Note: the PDK is modified. The flow below ran on ASAP7 with modified .lib files, in which the cells' delays, pin capacitances and power were randomly rescaled. The results are therefore not those of the original ASAP7. The other PDK files (.lef, .gds, wire RC) are unchanged.

[src/rtl/alu_pkg.sv]
// Shared opcode constants and controller state type for the round-robin ALU
// controller.
package alu_pkg;

    localparam logic [2:0] OP_ADD = 3'b000;
    localparam logic [2:0] OP_SUB = 3'b001;
    localparam logic [2:0] OP_MUL = 3'b010;
    localparam logic [2:0] OP_DIV = 3'b011;
    localparam logic [2:0] OP_AND = 3'b100;
    localparam logic [2:0] OP_OR  = 3'b101;
    localparam logic [2:0] OP_XOR = 3'b110;
    localparam logic [2:0] OP_NOT = 3'b111;

    typedef enum logic [1:0] {
        IDLE = 2'd0,
        EXEC = 2'd1,
        RESP = 2'd2
    } state_t;

endpackage

[src/rtl/eight_bit_ALU.sv]
// Purely combinational 8-bit ALU. The carry output is meaningful only for
// add and sub; divide by zero yields zero.
module eight_bit_ALU
    import alu_pkg::*;
(
    input  logic [7:0] a,
    input  logic [7:0] b,
    input  logic [2:0] sel,
    output logic [7:0] y,
    output logic       carry
);

    logic [8:0]  wide;
    logic [15:0] prod;

    always_comb begin
        wide  = 9'd0;
        prod  = 16'(a) * 16'(b);
        y     = 8'd0;
        carry = 1'b0;
        case (sel)
            OP_ADD: begin
                wide  = {1'b0, a} + {1'b0, b};
                y     = wide[7:0];
                carry = wide[8];
            end
            // A borrow shows up as bit 8 of the wrapped difference.
            OP_SUB: begin
                wide  = {1'b0, a} - {1'b0, b};
                y     = wide[7:0];
                carry = wide[8];
            end
            OP_MUL:  y = prod[7:0];
            OP_DIV:  y = (b == 8'd0) ? 8'd0 : a / b;
            OP_AND:  y = a & b;
            OP_OR:   y = a | b;
            OP_XOR:  y = a ^ b;
            default: y = ~a;
        endcase
    end

endmodule

[src/rtl/alu_rr_ctrl.sv]
// Two-requester round-robin front end for eight_bit_ALU (IDLE -> EXEC -> RESP).
// Define ALU_DIVZ_ERR_EN to add the rsp_err divide-by-zero flag.
module alu_rr_ctrl
    import alu_pkg::*;
#(
    parameter logic INIT_PRIO = 1'b0
) (
    input  logic       clk,
    input  logic       rst,
    input  logic       req0_valid,
    output logic       req0_ready,
    input  logic [7:0] req0_a,
    input  logic [7:0] req0_b,
    input  logic [2:0] req0_sel,
    input  logic       req1_valid,
    output logic       req1_ready,
    input  logic [7:0] req1_a,
    input  logic [7:0] req1_b,
    input  logic [2:0] req1_sel,
    output logic       rsp_valid,
    input  logic       rsp_ready,
    output logic       rsp_id,
    output logic [7:0] rsp_y,
    output logic       rsp_carry,
`ifdef ALU_DIVZ_ERR_EN
    output logic       rsp_err,
`endif
    output logic       busy
);

    state_t     state;
    logic       ptr;
    logic [7:0] a_q, b_q;
    logic [2:0] sel_q;
    logic       id_q;

    logic       grant_id;
    logic       take;
    logic [7:0] alu_y;
    logic       alu_c;

    // Pointer only breaks ties; a lone requester always wins.
    always_comb begin
        grant_id   = (req0_valid && req1_valid) ? ptr : req1_valid;
        req0_ready = !rst && (state == IDLE) && req0_valid && !grant_id;
        req1_ready = !rst && (state == IDLE) && req1_valid &&  grant_id;
        take       = (req0_valid && req0_ready) || (req1_valid && req1_ready);
    end

    eight_bit_ALU u_alu (
        .a     (a_q),
        .b     (b_q),
        .sel   (sel_q),
        .y     (alu_y),
        .carry (alu_c)
    );

    always_ff @(posedge clk) begin
        if (rst) begin
            state     <= IDLE;
            ptr       <= INIT_PRIO;
            a_q       <= 8'd0;
            b_q       <= 8'd0;
            sel_q     <= 3'd0;
            id_q      <= 1'b0;
            rsp_valid <= 1'b0;
            rsp_id    <= 1'b0;
            rsp_y     <= 8'd0;
            rsp_carry <= 1'b0;
`ifdef ALU_DIVZ_ERR_EN
            rsp_err   <= 1'b0;
`endif
            busy      <= 1'b0;
        end else begin
            case (state)
                IDLE: begin
                    if (take) begin
                        a_q   <= grant_id ? req1_a   : req0_a;
                        b_q   <= grant_id ? req1_b   : req0_b;
                        sel_q <= grant_id ? req1_sel : req0_sel;
                        id_q  <= grant_id;
                        ptr   <= ~grant_id;
                        busy  <= 1'b1;
                        state <= EXEC;
                    end
                end
                EXEC: begin
                    rsp_y     <= alu_y;
                    rsp_carry <= alu_c;
                    rsp_id    <= id_q;
`ifdef ALU_DIVZ_ERR_EN
                    rsp_err   <= (sel_q == OP_DIV) && (b_q == 8'd0);
`endif
                    rsp_valid <= 1'b1;
                    state     <= RESP;
                end
                RESP: begin
                    if (rsp_ready) begin
                        rsp_valid <= 1'b0;
                        busy      <= 1'b0;
                        state     <= IDLE;
                    end
                end
                default: begin
                    rsp_valid <= 1'b0;
                    busy      <= 1'b0;
                    state     <= IDLE;
                end
            endcase
        end
    end

endmodule

[config.mk]
export PLATFORM = asap7
export DESIGN_NAME = alu_rr_ctrl
export DESIGN_NICKNAME = d
export VERILOG_FILES = /design/src/rtl/alu_pkg.sv /design/src/rtl/eight_bit_ALU.sv /design/src/rtl/alu_rr_ctrl.sv
export SDC_FILE = /design/constraint.sdc
export NUM_CORES = 1
export LEC_CHECK = 0
export BC_NLDM_LIB_FILES = /design/modified/asap7sc7p5t_AO_RVT_FF_nldm_211120.lib /design/modified/asap7sc7p5t_INVBUF_RVT_FF_nldm_220122.lib /design/modified/asap7sc7p5t_OA_RVT_FF_nldm_211120.lib /design/modified/asap7sc7p5t_SIMPLE_RVT_FF_nldm_211120.lib /design/modified/asap7sc7p5t_SEQ_RVT_FF_nldm_220123.lib
export CORE_MARGIN = 1
export CORE_UTILIZATION = 60
export CORNER = BC
export CTS_CLUSTER_DIAMETER = 25
export CTS_CLUSTER_SIZE = 28
export DETAILED_ROUTE_END_ITERATION = 16
export DONT_BUFFER_PORTS = 1
export PLACE_DENSITY = 0.8
export SLEW_MARGIN = 10
export SYNTH_ARGS = -nofsm -noshare
export SYNTH_HDL_FRONTEND = slang
export SYNTH_SLANG_ARGS = --single-unit
[constraint.sdc]
# times in ps, capacitances in fF
create_clock -name clk -period 3070 [get_ports clk]
set_input_delay 460.5 -clock clk [delete_from_list [all_inputs] [get_ports clk]]
set_output_delay 460.5 -clock clk [all_outputs]
set_load 5 [all_outputs]
[asap7_excerpts/config.mk]
# Excerpt of asap7/config.mk
# The design's config.mk overrides what is set with ?=.
export DONT_USE_CELLS          = *x1p*_ASAP7* *xp*_ASAP7*
export DONT_USE_CELLS          += SDF* ICG*
export IO_PLACER_H             ?= M4
export IO_PLACER_V             ?= M5
export PLACE_DENSITY ?= 0.60
export MIN_ROUTING_LAYER       ?= M2
export MIN_CLK_ROUTING_LAYER   ?= M4
export MAX_ROUTING_LAYER       ?= M7
[asap7_excerpts/tech.lef]
# Excerpt of asap7/lef/asap7_tech_1x_201209.lef
LAYER M2
  TYPE ROUTING ;
  DIRECTION HORIZONTAL ;
  WIDTH 0.018 ;
  PITCH 0.045 0.036 ;
END M2
LAYER M3
  TYPE ROUTING ;
  DIRECTION VERTICAL ;
  PITCH 0.036 ;
  WIDTH 0.018 ;
END M3
LAYER M4
  TYPE ROUTING ;
  DIRECTION HORIZONTAL ;
  PITCH 0.048 ;
  WIDTH 0.024 ;
END M4
LAYER M5
  TYPE ROUTING ;
  DIRECTION VERTICAL ;
  PITCH 0.048 ;
  WIDTH 0.024 ;
END M5
LAYER M6
  TYPE ROUTING ;
  DIRECTION HORIZONTAL ;
  PITCH 0.064 ;
  WIDTH 0.032 ;
END M6
LAYER M7
  TYPE ROUTING ;
  DIRECTION VERTICAL ;
  PITCH 0.064 ;
  WIDTH 0.032 ;
  TYPE ROUTING ;
  DIRECTION VERTICAL ;
END M7
# Excerpt of asap7/lef/asap7sc7p5t_28_R_1x_220121a.lef
SITE asap7sc7p5t
  CLASS CORE ;
  SIZE 0.054 BY 0.270 ;
END asap7sc7p5t
[asap7_excerpts/setRC.tcl]
# Excerpt of asap7/setRC.tcl
# Resistance in kohm and capacitance in fF, per um of wire. Final timing uses extracted values instead.
set_layer_rc -layer M2 -resistance 4.62311E-02 -capacitance 1.84542E-01
set_layer_rc -layer M3 -resistance 3.63251E-02 -capacitance 1.53955E-01
set_layer_rc -layer M4 -resistance 2.03083E-02 -capacitance 1.89434E-01
set_layer_rc -layer M5 -resistance 1.93005E-02 -capacitance 1.71593E-01
set_layer_rc -layer M6 -resistance 1.18619E-02 -capacitance 1.76146E-01
set_layer_rc -layer M7 -resistance 1.25311E-02 -capacitance 1.47030E-01
set_wire_rc -signal -resistance 3.23151E-02 -capacitance 1.73323E-01
set_wire_rc -clock -resistance 5.13971E-02 -capacitance 1.44549E-01
[asap7_excerpts/modified/cells.lib]
/* Modified .lib (not the original ASAP7 values) */
/* Excerpt of the modified library that the flow read. It holds, for a selection of cell families,
   the type with the most instances after synthesis (run 1). It also covers part of the worst setup
   path after synthesis (run 1). Delay tables are given for some arcs of that path, cut to the rows
   and columns near its slews and loads. Where several tables fit an arc's edges, the slowest sets
   its delay; tables that set no delay on this path are left out. The other tables are samples, cut
   to their first index points. All files have the units and conditions of the first. Other cells,
   attributes and tables are omitted. */
/* /design/modified/asap7sc7p5t_AO_RVT_FF_nldm_211120.lib (modified) */
library (asap7sc7p5t_AO_RVT_FF_nldm_211120) {
  delay_model : table_lookup;
  capacitive_load_unit (1,ff);
  leakage_power_unit : "1pW";
  time_unit : "1ps";
  voltage_unit : "1V";
  nom_voltage : 0.77;
  lu_table_template (delay_template_7x7_x1) {
    variable_1 : input_net_transition;
    variable_2 : total_output_net_capacitance;
  }
  cell (AO21x1_ASAP7_75t_R) {
    area : 0.08748;
    leakage_power () {
      value : 161.57;
    }
    pin (Y) {
      direction : output;
      function : "(A1 * A2) + (B)";
      max_capacitance : 46.08;
    }
    pin (A1) {
      direction : input;
      capacitance : 0.843211;
    }
    pin (A2) {
      direction : input;
      capacitance : 0.862475;
    }
    pin (B) {
      direction : input;
      capacitance : 0.86287;
    }
  }
  cell (AO32x1_ASAP7_75t_R) {
    area : 0.11664;
    pin (Y) {
      direction : output;
      function : "(A1 * A2 * A3) + (B1 * B2)";
      max_capacitance : 46.08;
      timing () {
        related_pin : "A2";
        timing_sense : positive_unate;
        timing_type : combinational;
        when : "(A1 * A3 * B1 * !B2)";
        cell_fall (delay_template_7x7_x1) {
          index_1 ("20, 40, 80");
          index_2 ("0.72, 1.44");
          values ( \
            "40.0418, 44.1573", \
            "46.7623, 50.9341", \
            "57.0828, 61.5116" \
          );
        }
      }
    }
    pin (A1) {
      direction : input;
      capacitance : 0.756069;
    }
    pin (A2) {
      direction : input;
      capacitance : 0.638842;
    }
    pin (A3) {
      direction : input;
      capacitance : 0.703729;
    }
    pin (B1) {
      direction : input;
      capacitance : 0.660836;
    }
    pin (B2) {
      direction : input;
      capacitance : 0.602601;
    }
  }
}
/* /design/modified/asap7sc7p5t_INVBUF_RVT_FF_nldm_220122.lib (modified) */
library (asap7sc7p5t_INVBUF_RVT_FF_nldm_211120) {
  lu_table_template (delay_template_7x7_x1) {
    variable_1 : input_net_transition;
    variable_2 : total_output_net_capacitance;
  }
  cell (BUFx2_ASAP7_75t_R) {
    area : 0.0729;
    leakage_power () {
      value : 102.635;
    }
    pin (Y) {
      direction : output;
      function : "A";
      max_capacitance : 92.16;
      timing () {
        related_pin : "A";
        timing_sense : positive_unate;
        timing_type : combinational;
        cell_rise (delay_template_7x7_x1) {
          index_1 ("5, 10, 20");
          index_2 ("1.44, 2.88");
          values ( \
            "19.6345, 23.1731", \
            "21.9938, 25.5233", \
            "26.1748, 29.6823" \
          );
        }
      }
    }
    pin (A) {
      direction : input;
      capacitance : 0.69245;
    }
  }
  cell (INVx1_ASAP7_75t_R) {
    area : 0.04374;
    leakage_power () {
      value : 71.1033;
    }
    pin (Y) {
      direction : output;
      function : "!A";
      max_capacitance : 46.08;
      timing () {
        related_pin : "A";
        timing_sense : negative_unate;
        timing_type : combinational;
        cell_rise (delay_template_7x7_x1) {
          index_1 ("10, 20, 40");
          index_2 ("2.88, 5.76");
          values ( \
            "22.0294, 35.3286", \
            "28.13, 41.4363", \
            "37.5212, 53.565" \
          );
        }
      }
    }
    pin (A) {
      direction : input;
      capacitance : 0.820459;
    }
  }
}
/* /design/modified/asap7sc7p5t_OA_RVT_FF_nldm_211120.lib (modified) */
library (asap7sc7p5t_OA_RVT_FF_nldm_211120) {
  lu_table_template (delay_template_7x7_x1) {
    variable_1 : input_net_transition;
    variable_2 : total_output_net_capacitance;
  }
  power_lut_template (power_template_7x7_x1) {
    variable_1 : input_transition_time;
    variable_2 : total_output_net_capacitance;
  }
  cell (OA211x2_ASAP7_75t_R) {
    area : 0.11664;
    leakage_power () {
      value : 192.273;
    }
    pin (Y) {
      direction : output;
      function : "(A1 * B * C) + (A2 * B * C)";
      max_capacitance : 92.16;
      internal_power () {
        related_pin : "C";
        when : "(!A1 * A2 * B)";
        rise_power (power_template_7x7_x1) {
          index_1 ("5, 10, 20");
          index_2 ("1.44, 2.88");
          values ( \
            "0.382156, 0.392147", \
            "0.378612, 0.388264", \
            "0.374214, 0.382368" \
          );
        }
      }
    }
    pin (A1) {
      direction : input;
      capacitance : 0.616929;
    }
    pin (A2) {
      direction : input;
      capacitance : 0.650278;
    }
    pin (B) {
      direction : input;
      capacitance : 0.498199;
    }
    pin (C) {
      direction : input;
      capacitance : 0.509878;
    }
  }
  cell (OA21x2_ASAP7_75t_R) {
    area : 0.10206;
    pin (Y) {
      direction : output;
      function : "(A1 * B) + (A2 * B)";
      max_capacitance : 92.16;
      timing () {
        related_pin : "A2";
        timing_sense : positive_unate;
        timing_type : combinational;
        cell_rise (delay_template_7x7_x1) {
          index_1 ("20, 40, 80");
          index_2 ("1.44, 2.88, 5.76");
          values ( \
            "27.8191, 31.4657, 37.7558", \
            "33.19, 36.9318, 43.3204", \
            "40.304, 44.1078, 50.5152" \
          );
        }
      }
    }
    pin (A1) {
      direction : input;
      capacitance : 0.704927;
    }
    pin (A2) {
      direction : input;
      capacitance : 0.739279;
    }
    pin (B) {
      direction : input;
      capacitance : 0.725406;
    }
  }
}
/* /design/modified/asap7sc7p5t_SIMPLE_RVT_FF_nldm_211120.lib (modified) */
library (asap7sc7p5t_SIMPLE_RVT_FF_nldm_250407) {
  lu_table_template (delay_template_7x7) {
    variable_1 : input_net_transition;
    variable_2 : total_output_net_capacitance;
  }
  power_lut_template (power_template_7x7) {
    variable_1 : input_transition_time;
    variable_2 : total_output_net_capacitance;
  }
  cell (AND2x2_ASAP7_75t_R) {
    area : 0.08748;
    cell_leakage_power : 161.759;
    leakage_power () {
      value : 161.759;
    }
    pin (Y) {
      direction : output;
      function : "(A * B)";
      max_capacitance : 92.16;
      timing () {
        related_pin : "A";
        timing_sense : positive_unate;
        timing_type : combinational;
        cell_rise (delay_template_7x7) {
          index_1 ("5, 10");
          index_2 ("1.44, 2.88, 5.76");
          values ( \
            "20.3771, 23.8663, 29.8851", \
            "21.7372, 25.2231, 31.234" \
          );
        }
      }
    }
    pin (A) {
      direction : input;
      capacitance : 0.808704;
    }
    pin (B) {
      direction : input;
      capacitance : 0.825126;
    }
  }
  cell (FAx1_ASAP7_75t_R) {
    area : 0.20412;
    cell_leakage_power : 258.865;
    leakage_power () {
      value : 258.865;
    }
    pin (CON) {
      direction : output;
      function : "(!A * !B) + (!A * !CI) + (!B * !CI)";
      max_capacitance : 46.08;
      timing () {
        related_pin : "B";
        timing_sense : negative_unate;
        timing_type : combinational;
        when : "(A * !CI)";
        cell_fall (delay_template_7x7) {
          index_1 ("20, 40");
          index_2 ("2.88, 5.76");
          values ( \
            "45.6747, 66.5445", \
            "56.295, 77.4769" \
          );
        }
      }
    }
    pin (SN) {
      direction : output;
      function : "(A * B * !CI) + (A * !B * CI) + (!A * B * CI) + (!A * !B * !CI)";
      max_capacitance : 46.08;
    }
    pin (A) {
      direction : input;
      capacitance : 2.81973;
    }
    pin (B) {
      direction : input;
      capacitance : 3.09393;
    }
    pin (CI) {
      direction : input;
      capacitance : 2.27878;
    }
  }
  cell (NAND2x1_ASAP7_75t_R) {
    area : 0.08748;
    cell_leakage_power : 156.999;
    leakage_power () {
      value : 156.999;
    }
    pin (Y) {
      direction : output;
      function : "(!A) + (!B)";
      max_capacitance : 46.08;
      timing () {
        related_pin : "B";
        timing_sense : negative_unate;
        timing_type : combinational;
        cell_rise (delay_template_7x7) {
          index_1 ("80, 160, 320");
          index_2 ("0.72, 1.44, 2.88, 5.76");
          values ( \
            "29.3819, 37.1414, 49.4016, 68.7689", \
            "41.6228, 51.6061, 67.9336, 93.4222", \
            "61.4242, 74.6372, 95.8407, 129.64" \
          );
        }
      }
    }
    pin (A) {
      direction : input;
      capacitance : 1.14372;
    }
    pin (B) {
      direction : input;
      capacitance : 1.14538;
    }
  }
  cell (NOR2x1_ASAP7_75t_R) {
    area : 0.08748;
    cell_leakage_power : 97.7093;
    leakage_power () {
      value : 97.7093;
    }
    pin (Y) {
      direction : output;
      function : "(!A * !B)";
      max_capacitance : 46.08;
      timing () {
        related_pin : "A";
        timing_sense : negative_unate;
        timing_type : combinational;
        cell_rise (delay_template_7x7) {
          index_1 ("5, 10");
          index_2 ("0.72, 1.44");
          values ( \
            "6.93307, 8.86336", \
            "8.1784, 10.1703" \
          );
        }
      }
    }
    pin (A) {
      direction : input;
      capacitance : 1.20928;
    }
    pin (B) {
      direction : input;
      capacitance : 1.22565;
    }
  }
  cell (OR3x1_ASAP7_75t_R) {
    area : 0.08748;
    cell_leakage_power : 139.061;
    leakage_power () {
      value : 139.061;
    }
    pin (Y) {
      direction : output;
      function : "(A) + (B) + (C)";
      max_capacitance : 46.08;
      timing () {
        related_pin : "A";
        timing_sense : positive_unate;
        timing_type : combinational;
        cell_rise (delay_template_7x7) {
          index_1 ("5, 10");
          index_2 ("0.72, 1.44, 2.88");
          values ( \
            "9.88567, 11.9454, 15.8061", \
            "11.2783, 13.3406, 17.2088" \
          );
        }
      }
    }
    pin (A) {
      direction : input;
      capacitance : 0.980543;
    }
    pin (B) {
      direction : input;
      capacitance : 0.919781;
    }
    pin (C) {
      direction : input;
      capacitance : 0.969402;
    }
  }
  cell (XNOR2x2_ASAP7_75t_R) {
    area : 0.16038;
    cell_leakage_power : 336.516;
    leakage_power () {
      value : 336.516;
    }
    pin (Y) {
      direction : output;
      function : "(A * B) + (!A * !B)";
      max_capacitance : 92.16;
      timing () {
        related_pin : "A";
        timing_sense : non_unate;
        timing_type : combinational;
        cell_rise (delay_template_7x7) {
          index_1 ("5, 10");
          index_2 ("1.44, 2.88, 5.76");
          values ( \
            "35.4574, 39.3346, 46.2957", \
            "37.4331, 41.3196, 48.2736" \
          );
        }
      }
      internal_power () {
        related_pin : "B";
        rise_power (power_template_7x7) {
          index_1 ("5, 10");
          index_2 ("1.44, 2.88");
          values ( \
            "1.17876, 1.19736", \
            "1.1675, 1.18499" \
          );
        }
      }
    }
    pin (A) {
      direction : input;
      capacitance : 1.19046;
    }
    pin (B) {
      direction : input;
      capacitance : 1.11577;
    }
  }
}
/* /design/modified/asap7sc7p5t_SEQ_RVT_FF_nldm_220123.lib (modified) */
library (asap7sc7p5t_SEQ_RVT_FF_nldm_220123) {
  lu_table_template (delay_template_7x7) {
    variable_1 : input_net_transition;
    variable_2 : total_output_net_capacitance;
  }
  power_lut_template (passive_power_template_7x1) {
    variable_1 : input_transition_time;
  }
  cell (DFFHQNx1_ASAP7_75t_R) {
    area : 0.2916;
    leakage_power () {
      value : 340.577;
    }
    pin (QN) {
      direction : output;
      function : "IQN";
      max_capacitance : 46.08;
      timing () {
        related_pin : "CLK";
        timing_sense : non_unate;
        timing_type : rising_edge;
        cell_rise (delay_template_7x7) {
          index_1 ("5, 10, 20");
          index_2 ("2.88, 5.76");
          values ( \
            "50.6142, 61.4629", \
            "52.4459, 63.3191", \
            "55.5381, 66.3887" \
          );
        }
      }
    }
    pin (CLK) {
      direction : input;
      capacitance : 0.652512;
      internal_power () {
        when : "(!D * !QN)";
        fall_power (passive_power_template_7x1) {
          index_1 ("5, 10");
          values ( \
            "1.27009, 1.25984" \
          );
        }
      }
    }
    pin (D) {
      direction : input;
      capacitance : 0.776687;
    }
    ff (IQN,IQNN) {
      clocked_on : "CLK";
      next_state : "!D";
    }
  }
}
Results with the modified .lib:
======== Yosys cells after proc, flatten, opt, wreduce, memory -nomap -nowiden ========
Index checks and enable logic that the tools add are counted.
storage, ports and cells
  input bits .............................. 43
  bits in registers ....................... 35
  output and inout bits ................... 14
  logic and storage cells ................. 64
operators by class
  bitwise logic cells ..................... 7
  multiply operators ...................... 1
  divide/modulo/power cells ............... 1
  add/sub/neg operators ................... 2
  eq/ne operators ......................... 10
  reduce and logical (&&, ||, !) cells .... 18
  muxes and demuxes ....................... 14
operators by type and width
  kind                                                 number
  one-hot mux 8 bit (7 select lines)                   1
  two-way mux 8 bit                                    3
  adder 8 x 8 -> 9 bit                                 1
  equality test 3 bit, second input constant           3
  subtractor 8 x 8 -> 9 bit                            1
  bitwise AND 8 bit                                    1
  divider 8 x 8 -> 8 bit                               1
  logical AND 1 bit                                    8
  logical NOT 8 bit                                    1
  multiplier 8 x 8 -> 8 bit                            1
  inverter 8 bit                                       1
  bitwise OR 8 bit                                     1
  XOR 8 bit                                            1
  equality test 3 x 2 -> 1 bit, second input constant  2
  one-hot mux 1 bit (3 select lines)                   2
  one-hot mux 2 bit (3 select lines)                   1
  AND reduction 2 bit                                  3
  two-way mux 2 bit                                    2
  inequality test 2 bit, second input constant         2
  equality test 3 x 1 -> 1 bit, second input constant  1
  logical NOT 3 bit                                    1
  two-way mux 1 bit                                    3
  two-way mux 3 bit                                    1
  inverter 1 bit                                       3
  other kinds (7)                                      8

======== Longest topological paths before layout ========
Gate-level depths: netlist (run 1).
  depth after elaboration ................. 8
  depth in mapped cells ................... 40
  depth with buffers taken out ............ 38

======== Modules after synthesis ========
Synthesis (run 1) repeated with hierarchy kept, for this count alone.
second synthesis, totals
  cells, all modules ...................... 766
  area, all modules ....................... 86.037 µm²
modules (own cells, without submodules)
  module         area each (µm²)  seq. area each (µm²)  cells an instance  times used
  eight_bit_ALU  61.426           0.000                 565                1
  alu_rr_ctrl    24.611           10.206                201                1

======== Worst setup path before layout (run 1) ========
OpenSTA, ideal clock, no wires.
  kind .................................... reg-to-reg
  start point ............................. register b_q[1]
  end point ............................... register rsp_y[0]
  stages on the path, launching flop included .. 37
  buffers on the path ..................... 0
  period minus slack after synthesis ...... 1775.2 ps
  arrival time ............................ 1761.4 ps
  library setup time ...................... 13.7 ps
  path slack .............................. 1294.8 ps
  cells stage by stage .................... DFFHQNx1 INVx2 AO21x1 OA21x2 INVx1 FAx1 NAND2x1 OA31x2 OA21x2 OA31x2 AOI211x1 AO32x1 AOI211x1 AO211x2 MAJx3 AND3x1 XNOR2x2 FAx1 INVx1 AOI221x1 AO211x2 OAI21x1 AO21x1 XNOR2x2 INVx1 FAx1 INVx1 AO221x1 NAND3x1 MAJx2 AOI221x1 AO21x1 AO21x1 AO221x1 AO222x2 AO221x1 AO21x1
on the way
  longest elaborated chain between the ends .. 3
  elaborated cells between the ends (all ways) .. 4
  classes of those cells .................. div: 1; mux: 2; reduce/logical: 1
RTL lines
  what                                                                RTL line             RTL
  from (decl)                                                         alu_rr_ctrl.sv:33    logic [7:0] a_q, b_q;
  from (signal assigned)                                              alu_rr_ctrl.sv:79    b_q <= grant_id ? req1_b : req0_b;
  divider 8 x 8 -> 8 bit / logical NOT 8 bit (equally long branches)  eight_bit_ALU.sv:34  OP_DIV: y = (b == 8'd0) ? 8'd0 : a / b;
  two-way mux 8 bit (*)                                               eight_bit_ALU.sv:34
  one-hot mux 8 bit (7 select lines) (*)                              eight_bit_ALU.sv:21  case (sel)
  to (signal assigned)                                                alu_rr_ctrl.sv:88    rsp_y <= alu_y;
  to (decl)                                                           alu_rr_ctrl.sv:23    output logic [7:0] rsp_y,
Mark *: on every way between the ends. The rest lies on a longest branch, timed or not.
A chain may end at the register's enable or synchronous reset.

======== Worst setup path after layout (run 1) ========
Same ends and word-level chain as after synthesis.

======== Use of the excerpt's cells after synthesis (run 1) ========
instances and area
  cell                           number  total area (µm²)
  INVx1                          66      2.887
  AO21x1                         64      5.599
  OA211x2                        56      6.532
  NAND2x1                        55      4.811
  AND2x2                         52      4.549
  BUFx2                          44      3.208
  XNOR2x2                        40      6.415
  NOR2x1                         38      3.324
  DFFHQNx1                       35      10.206
  FAx1                           27      5.511
  OR3x1                          27      2.362
  OA21x2                         19      1.939
  AO32x1                         8       0.933
  types not in the excerpt (34)  194     25.573
  total                          725     83.850

======== Cell delays on the worst setup path before layout (run 1) ========
OpenSTA, ideal clock, no wires.
start of the path
  kind .................................... reg-to-reg
  clock arrival at the launching flip-flop .. 0.0 ps
arc by arc
  cell            timing arc  transitions   slew at the input (ps)  fanout  output load (fF)  arc delay (ps)
  DFFHQNx1        CLK -> QN   rise -> rise  0.0                     4       4.03              53.1
  INVx2           A -> Y      rise -> fall  38.5                    13      20.26             64.8
  AO21x1          A2 -> Y     fall -> fall  96.1                    1       0.74              47.5
  OA21x2          A2 -> Y     fall -> fall  15.9                    3       2.44              31.3
  INVx1           A -> Y      fall -> rise  16.0                    1       3.09              26.7
  FAx1            B -> CON    rise -> fall  37.9                    3       3.11              56.9
  NAND2x1         B -> Y      fall -> rise  93.8                    2       1.44              39.7
  OA31x2          B1 -> Y     rise -> rise  45.3                    6       6.41              52.7
  OA21x2          A2 -> Y     rise -> rise  35.2                    3       2.83              35.5
  OA31x2          A3 -> Y     rise -> rise  19.7                    1       1.33              31.9
  AOI211x1        A2 -> Y     rise -> fall  14.5                    5       4.19              48.2
  AO32x1          A2 -> Y     fall -> fall  79.8                    1       1.44              61.5
  (+13 left out)  --          --            --                      --      --                --
  FAx1            B -> CON    fall -> rise  34.5                    2       1.96              54.2
  INVx1           A -> Y      rise -> fall  91.6                    3       3.92              51.4
  AO221x1         A2 -> Y     fall -> fall  66.2                    1       1.36              54.0
  NAND3x1         C -> Y      fall -> rise  24.9                    1       1.48              31.5
  MAJx2           C -> Y      rise -> rise  35.8                    3       3.11              45.6
  AOI221x1        B2 -> Y     rise -> fall  27.7                    8       8.84              80.0
  AO21x1          A1 -> Y     fall -> fall  153.3                   4       4.55              80.8
  AO21x1          A2 -> Y     fall -> fall  45.7                    1       0.67              36.8
  AO221x1         A2 -> Y     fall -> fall  13.4                    1       0.83              39.1
  AO222x2         B1 -> Y     fall -> fall  16.8                    1       0.72              51.5
  AO221x1         B2 -> Y     fall -> fall  16.4                    1       0.83              39.0
  AO21x1          A1 -> Y     fall -> fall  15.9                    1       0.77              29.7
end of the path
  arrival time ............................ 1761.4 ps
  data required time ...................... 3056.3 ps
  path slack .............................. 1294.8 ps

Results with the modified .lib:
==> results of run 1 <==
logic make-up (layout without fill, tap and decap cells):
group,Yosys count,after routing
AO/OA/AOI/OAI,225,225
AND/OR/NAND/NOR,250,250
XOR/XNOR,54,54
flip-flops,35,35
adder cells (fa/ha/maj),43,43
buffers and inverters,118,87
sequential cells by signal (all words and copies together) (netlist names):
signal,count
a_q,8
b_q,8
rsp_y,8
sel_q,3
state,2
busy,1
id_q,1
ptr,1
rsp_carry,1
rsp_id,1
rsp_valid,1
layout by cell type, fill, tap and decap left out, types with 7 or more instances in the layout:
| cell | count |
|---|---|
| AND2x2 | 52 |
| AND3x1 | 22 |
| AND4x1 | 8 |
| AO21x1 | 64 |
| AO221x1 | 14 |
| AO32x1 | 8 |
| AOI211x1 | 11 |
| AOI21x1 | 11 |
| BUFx3 | 10 |
| DFFHQNx1 | 35 |
| FAx1 | 27 |
| INVx1 | 66 |
| MAJx2 | 15 |
| NAND2x1 | 55 |
| NOR2x1 | 38 |
| OA211x2 | 56 |
| OA21x2 | 19 |
| OAI21x1 | 12 |
| OR2x2 | 26 |
| OR3x1 | 27 |
| OR4x1 | 7 |
| XNOR2x2 | 40 |
| XOR2x2 | 13 |
power breakdown:
part | internal, µW | switching [µW] | total, µW | leakage [µW]
Combinational | 78.4 | 73.0 | 151 | 0.0972
Sequential | 34.3 | 5.17 | 39.5 | 0.0128
Clock | 24.9 | 8.13 | 33.0 | 0.00180
Total | 138 | 86.3 | 224 | 0.112
cells in the mapped netlist (26+ instances only):
master / instances / area [µm²]
INVx1: 66 / 2.89
AO21x1: 64 / 5.60
OA211x2: 56 / 6.53
NAND2x1: 55 / 4.81
AND2x2: 52 / 4.55
BUFx2: 44 / 3.21
XNOR2x2: 40 / 6.42
NOR2x1: 38 / 3.32
DFFHQNx1: 35 / 10.2
FAx1: 27 / 5.51
OR3x1: 27 / 2.36
OR2x2: 26 / 2.27
final timing paths:
| check | end | from | slack (ps) |
|---|---|---|---|
| worst max-delay path | rsp_y[0]$_SDFFE_PP0P_ | b_q[1]$_SDFFE_PP0P_ | 1025 |
| worst min-delay path | busy$_SDFFE_PP0P_ | busy$_SDFFE_PP0P_ | 48 |
| worst max register to register | rsp_y[0]$_SDFFE_PP0P_ | b_q[1]$_SDFFE_PP0P_ | 1025 |
| worst min register to register | busy$_SDFFE_PP0P_ | busy$_SDFFE_PP0P_ | 48 |
layer usage:
metal	up-vias	track usage	routed length (µm)
M7	-	0	0
M6	0	0	0
M5	0	0.0153	30
M4	41	0.0287	246
M3	540	0.254	977
M2	3631	0.264	621
M1	2437	-	-
worst max-delay path: cells and delay by family (launching register included):
kind            cells  cell delay [ps]
fa+ha+maj           5              289
compound gates     21             1042
flops               1              129
simple gates        3              110
xor+xnor            2              111
buf+inv             6              343
area by class of cell:
class | instances | area (µm²) | share of cell area
timing repair buffer | 10 | 0.875 | 0.0103
sequential | 35 | 10.2 | 0.120
multi-input combinational | 572 | 66.9 | 0.785
tap | 86 | 2.51 | 0.0295
inverter | 69 | 3.06 | 0.0360
clock buffer | 8 | 1.62 | 0.0190
stage by stage:
step                hold WS [ps]  setup slack (ps)  instances  area, µm²
CTS                         48.5              1037        780       85.1
finish                      48.4              1025        780       85.1
floorplan                   45.3              1295        725       83.8
detailed placement          46.5              1034        772       83.5
global placement            46.5              1073        772       83.5
global route                50.5               970        780       85.1
==> results.tsv, run 1 <==
metric	value	unit
synth warn	1	
hold crit path type	reg2reg	
Fin. Hold Viols	0	
Worst-Margin Slew	250	ps
hold buffers post-CTS	0	
overall power	224	µW
DPL Wire Length	1400	µm
number of primary I/O pins	57	
Compound-Gate Fraction of Synth Area	0.325	
root cell of the clock tree	BUFx4	
Yosys cell types	47	
Final period util	0.666	
hold depth	1	
final cell utilization of the core	0.623	
MaxCap Viol Count	0	
Die X	13.8	µm
maximum clock insertion buffer count	2	
most frequent CP cell	AO21x1	
clk sinks	35	
port bufs	0	
total wire length	1880	µm
maximum fanout along the worst path	22	
Gates resized, CTS repair	0	
Final nets	763	
number of cells on the worst reg-to-reg path	37	
Area Overhead vs Synth	1.55	%
H-tree levels	2	
Primary FF master, synth	DFFHQNx1	
Vias	6649	
core area	137	µm²
Simple-Gate Fraction of Synth Area	0.278	
maximum VDD drop	0.823	mV
RSZ-0062 raised after global routing	false	
n_diodes	0	
CP max stage cell	DFFHQNx1	
CP endpoint kind	flop	
Initial DRT Pass Iterations	4	
Gate Count Post-Synth	725	
syn avg cell area	0.116	µm²
critical path arrival	2115	ps
final setup fails	0	
CP required	3140	ps
Mapped Nets	795	
power density over the cells	2630	mW/mm²
die height	13.8	µm
fin crit period	2045	ps
Mapped Area	83.9	µm²
Tot GR Track Use	0.117	
DRT iter0 DRCs	230	
final RePlAce weighted congestion	0.599	
total CTS buffers	5	
Slew HR	0.219	
slowest stage delay, CP	129	ps
Initial Util	0.614	
via/cell ratio	8.52	
Fmax	0.489	GHz
first-pass GRT wire length	2950	µm
TritonCTS clock tree	done	
die area	191	µm²
adder-cell share of the synthesized area	0.0909	
drt drc	0	
final setup skew	5.88	ps
routed length per instance	2.40	µm
clock insertion delay at the later pin of the skew report	72	ps
clk slew on worst S/H paths	31	ps
post-synthesis sequential area ratio	0.122	
ys async rst share	0	
Setup CP Type	reg2reg	
CP Launch Type	flop	
Post-DRT Antenna Nets	0	
Yosys reg bits	35	
main combinational cell family by area after synthesis	compound AO/OA/AOI/OAI gates	
largest net degree at the start of global routing	33	
outcome	completed	
setup TNS	0	ps
filler cell count	689	
Site Rows	43	
vias in the first global route	5948	
XOR/XNOR Fraction of Synth Area	0.103	
P_leak	0.112	µW
Slew Limit Fails	0	
Post-CTS Setup Bufs	0	
total gr overflow	0	
share of layout cells above drive strength 1	0.385	
(Power assumes the default switching activity.)
==> run 2: changes to the inputs <==
ABC_AREA = 1   (was default)
clock period = 2080 ps   (was 3070 ps; I/O delays follow)
Results with the modified .lib:
==> run 2 against run 1 <==
  * Global-route usage is essentially flat
  * Clock-buffer cell count is the same
  * First-iteration DRC count down 63%
  * Area after synthesis up 4.5%
  * Clock skew down 2.1 ps
  * Worst setup slack lost 600 ps
  * Utilization is 0.82 points lower
  * Highest routed layer unchanged
==> results.tsv, run 2 <==
metric	value	unit
die area	198	µm²
slowest stage delay, CP	135	ps
outcome	completed	
total gr overflow	0	
Gate Count Post-Synth	763	
register area	10.2	µm²
final setup fails	0	
maximum fanout along the worst path	18	
DPL Wire Length	1540	µm
Mapped Nets	833	
core area	143	µm²
Final period util	0.798	
Vias	6282	
Site Rows	44	
Yosys cell types	42	
Slew HR	0.283	
Tot GR Track Use	0.117	
Die X	14.1	µm
Slew Limit Fails	0	
most frequent CP cell	NOR2x1	
Setup CP Type	reg2reg	
MaxCap Viol Count	0	
Initial DRT Pass Iterations	5	
critical path arrival	1719	ps
setup TNS	0	ps
Final nets	805	
final RePlAce weighted congestion	0.604	
first-pass GRT wire length	2950	µm
Fin. Hold Viols	0	
hold crit path type	reg2reg	
maximum clock insertion buffer count	2	
hold buffers post-CTS	0	
drt drc	0	
TritonCTS clock tree	done	
CP Launch Type	flop	
largest cells by area after synthesis	NOR2x1 19%, NOR3x1 13%, DFFHQNx1 12%	
RSZ-0062 raised after global routing	false	
clock insertion delay at the later pin of the skew report	70	ps
final setup skew	3.76	ps
CP required	2139	ps
most common cell in the netlist	NOR2x1	
Post-DRT Antenna Nets	0	
n_diodes	0	
fin crit period	1660	ps
multi-input logic area	69.4	µm²
Post-synth top cells	192 x NOR2x1, 91 x INVx1, 69 x NOR3x1	
routed length per instance	2.28	µm
Fmax	0.602	GHz
Gates resized, CTS repair	0	
Initial Util	0.613	
Synth top area share	0.192	
hold_sp	rsp_y[1]$_SDFFE_PP0P_	
biggest regs	a_q (8), b_q (8), rsp_y (8)	
filler cell count	758	
Mapped Area	87.6	µm²
die height	14.1	µm
Post-CTS Setup Bufs	0	
commonest non-fill, non-tap cell in the layout	NOR2x1	
Primary FF master, synth	DFFHQNx1	
Worst-Margin Slew	229	ps
CP endpoint kind	flop	
dominant cell type by area after synthesis	NOR2x1	
largest net degree at the start of global routing	30	
r2r startpoint	b_q[3]$_SDFFE_PP0P_	
synth warn	1	
Worst Hold End	rsp_y[1]$_SDFFE_PP0P_	
Area Overhead vs Synth	0.366	%
number of primary I/O pins	57	
clk sinks	35	
clk slew on worst S/H paths	29	ps
post-synthesis sequential area ratio	0.116	
ys async rst share	0	
root cell of the clock tree	BUFx4	
H-tree levels	2	
most frequent cells in the layout	192 x NOR2x1, 91 x INVx1, 69 x NOR3x1	
number of cells on the worst reg-to-reg path	59	
total wire length	1880	µm
hold depth	1	
CP max stage cell	DFFHQNx1	
syn avg cell area	0.115	µm²
vias in the first global route	5955	
Reg2Reg Setup Slack	420	ps
share of layout cells above drive strength 1	0.250	
port bufs	0	
reg2reg end	rsp_y[0]$_SDFFE_PP0P_	
Yosys reg bits	35	
via/cell ratio	7.62	
DRT iter0 DRCs	84	
total CTS buffers	5	
## run 2: per-stage QoR
step                      setup slack [ps]   util  hold slack, ps  instance area (µm²)  std cells
after global routing                   355  0.615            64.3                 87.9        824
final                                  420  0.615            62.4                 87.9        824
after floorplan                        563      -            58.3                 87.6        763
after global placement                 466  0.609            61.1                 87.1        816
after detailed placement               428  0.609            59.6                 87.1        816
after CTS                              430  0.615            62.9                 87.9        824
## run 2: kinds of logic (layout without fill, tap and decap cells)
group,after synthesis,in the layout,synth area share
compound gates,129,129,0.175
xor+xnor,37,37,0.0677
fa+ha+maj,30,30,0.0674
buf+inv,139,112,0.0918
flops,35,35,0.116
simple gates,393,393,0.482
## run 2: worst max-delay path by stage
stage	start	end	slack [ps]
2_1_floorplan	b_q[1]$_SDFFE_PP0P_	rsp_y[0]$_SDFFE_PP0P_	563
3_3_place_gp	b_q[3]$_SDFFE_PP0P_	rsp_y[0]$_SDFFE_PP0P_	466
3_5_place_dp	b_q[3]$_SDFFE_PP0P_	rsp_y[0]$_SDFFE_PP0P_	428
4_1_cts	b_q[3]$_SDFFE_PP0P_	rsp_y[0]$_SDFFE_PP0P_	430
5_1_grt	b_q[3]$_SDFFE_PP0P_	rsp_y[0]$_SDFFE_PP0P_	355
6_report	b_q[3]$_SDFFE_PP0P_	rsp_y[0]$_SDFFE_PP0P_	420
## run 2: routing by layer
layer,wire (µm),GRT usage,part of all wire,vias to the layer above
M1,-,-,-,2378
M2,625,0.245,0.33,3442
M3,992,0.263,0.53,419
M4,212,0.0310,0.11,43
M5,46,0.0247,0.025,0
M6,0,0,0,0
M7,0,0,0,-
## run 2: cell type report
| class | count | area share |
|---|---|---|
| multi-input combinational | 589 | 0.789 |
| sequential | 35 | 0.116 |
| inverter | 98 | 0.0507 |
| tap | 88 | 0.0292 |
| clock buffer | 8 | 0.00928 |
| timing repair buffer | 6 | 0.00597 |
## run 2: worst max-delay path: cells and delay by family, from the launching register on
kind,cells,cell delay (ps)
AOI/OAI and AO/OA,4,195
xor gates and xnor gates,1,61
adders and majority gates,3,142
buffers and inverters,5,182
DFF,1,135
and+or+nand+nor,46,914
Power of run 2 is not shown: default switching activity piles up to over one toggle a cycle in this logic, so the estimate is an artifact.
==> run 3: changes to the inputs <==
clock period = 1580 ps   (was 2080 ps; I/O delays follow)
Results with the modified .lib:
==> run 3 against run 2 <==
  * Wire length up 2.7%
  * First-iteration DRC count rose by 49%
  * Flip-flop and latch count stayed put
  * Die area stayed put
  * Cell count is 1.2% higher
  * Non-clock buffer count grew 10
  * Fmax increased by 9.4%
  * Critical path type unchanged
==> results.tsv, run 3 (synthesis results as in run 2) <==
metric	value	unit
Tot GR Track Use	0.120	
number of primary I/O pins	57	
DRT iter0 DRCs	125	
DPL Wire Length	1540	µm
CP endpoint kind	flop	
Site Rows	44	
Largest delay share family, worst path	simple AND/OR/NAND/NOR gates	
Fin. Hold Viols	0	
MaxCap Viol Count	0	
worst setup path start	b_q[7]$_SDFFE_PP0P_	
CP Launch Type	flop	
share of layout cells above drive strength 1	0.261	
via/cell ratio	7.61	
maximum fanout along the worst path	7	
hold depth	2	
CP required	1639	ps
slowest stage delay, CP	78	ps
die area	198	µm²
clock insertion delay at the later pin of the skew report	69	ps
final setup fails	0	
Final period util	0.961	
outcome	completed	
commonest non-fill, non-tap cell in the layout	NOR2x1	
fin crit period	1518	ps
maximum clock insertion buffer count	2	
Final nets	815	
Critical Path Stages	58	
first-pass GRT wire length	3020	µm
TritonCTS clock tree	done	
total wire length	1930	µm
GR Util M2	0.257	
Initial DRT Pass Iterations	4	
hold_sp	rsp_y[6]$_SDFFE_PP0P_	
number of cells on the worst reg-to-reg path	58	
clk slew on worst S/H paths	29	ps
CP Buf/Inv Count	6	
drt drc	0	
H-tree levels	2	
RSZ-0062 raised after global routing	false	
total gr overflow	0	
Fmax	0.659	GHz
Setup CP Type	reg2reg	
port bufs	0	
CP max stage cell	DFFHQNx2	
Slew HR	0.380	
core area	143	µm²
clk sinks	35	
Post-DRT Antenna Nets	0	
most frequent cells in the layout	192 x NOR2x1, 91 x INVx1, 69 x NOR3x1	
total CTS buffers	5	
biggest regs	a_q (8), b_q (8), rsp_y (8)	
Area Overhead vs Synth	1.38	%
most frequent CP cell	NOR2x1	
vias in the first global route	5934	
final cell utilization of the core	0.621	
largest net degree at the start of global routing	30	
r2r startpoint	b_q[7]$_SDFFE_PP0P_	
die height	14.1	µm
n_diodes	0	
setup TNS	0	ps
routed length per instance	2.31	µm
grt M3 use	0.269	
hold crit path type	reg2reg	
final setup skew	3.85	ps
critical path arrival	1577	ps
GR Util M4	0.0316	
Worst-Margin Slew	199	ps
Vias	6348	
Slew Limit Fails	0	
final RePlAce weighted congestion	0.641	
Die X	14.1	µm
Top Usage Layer GRT	M3	
Initial Util	0.613	
root cell of the clock tree	BUFx4	
## run 3: through the flow
stage                     instances  area, µm²  hold WS [ps]  setup WS, ps
after floorplan                 763       87.6          58.3          63.0
after global placement          824       87.8          60.9          88.6
after detailed placement        824       87.8          60.5          53.5
after CTS                       832       88.6          63.5          51.7
after global routing            834       88.8          66.1          4.09
final                           834       88.8          63.5          61.9
## run 3: area by class of cell
class	count	area (µm²)
Clock buffer	8	0.816
Fill cell	717	54.2
Inverter	98	4.46
Multi-Input combinational cell	589	69.4
Sequential cell	35	10.2
Tap cell	88	2.57
Timing Repair Buffer	16	1.40
## run 3: per-layer routing
layer  routed length (µm)  part of all wire  vias to the layer above
M1                      -                 -                     2398
M2                    626              0.32                     3430
M3                   1010              0.52                      465
M4                    249              0.13                       53
M5                     37             0.019                        2
M6                      1           0.00052                        0
M7                      0                 0                        -
## run 3: worst paths after layout
kind	end	slack, ps
worst max-delay path	rsp_y[0]$_SDFFE_PP0P_	62
worst min-delay path	rsp_y[6]$_SDFFE_PP0P_	63
worst max register to register	rsp_y[0]$_SDFFE_PP0P_	62
worst min register to register	rsp_y[6]$_SDFFE_PP0P_	63
## run 3: timing repair
action	4_1_cts	5_1_grt
setup buffers	0	2
resized for setup	0	1
hold buffers	0	0
endpoints found under the setup margin	0	1
## run 3: worst min-delay path: cells and delay by family, from the launching register on
family / cells / cell delay, ps
flip-flops: 1 / 50
AO/OA/AOI/OAI: 1 / 24
AND/OR/NAND/NOR: 1 / 7
Power of run 3 is left out for the same reason.
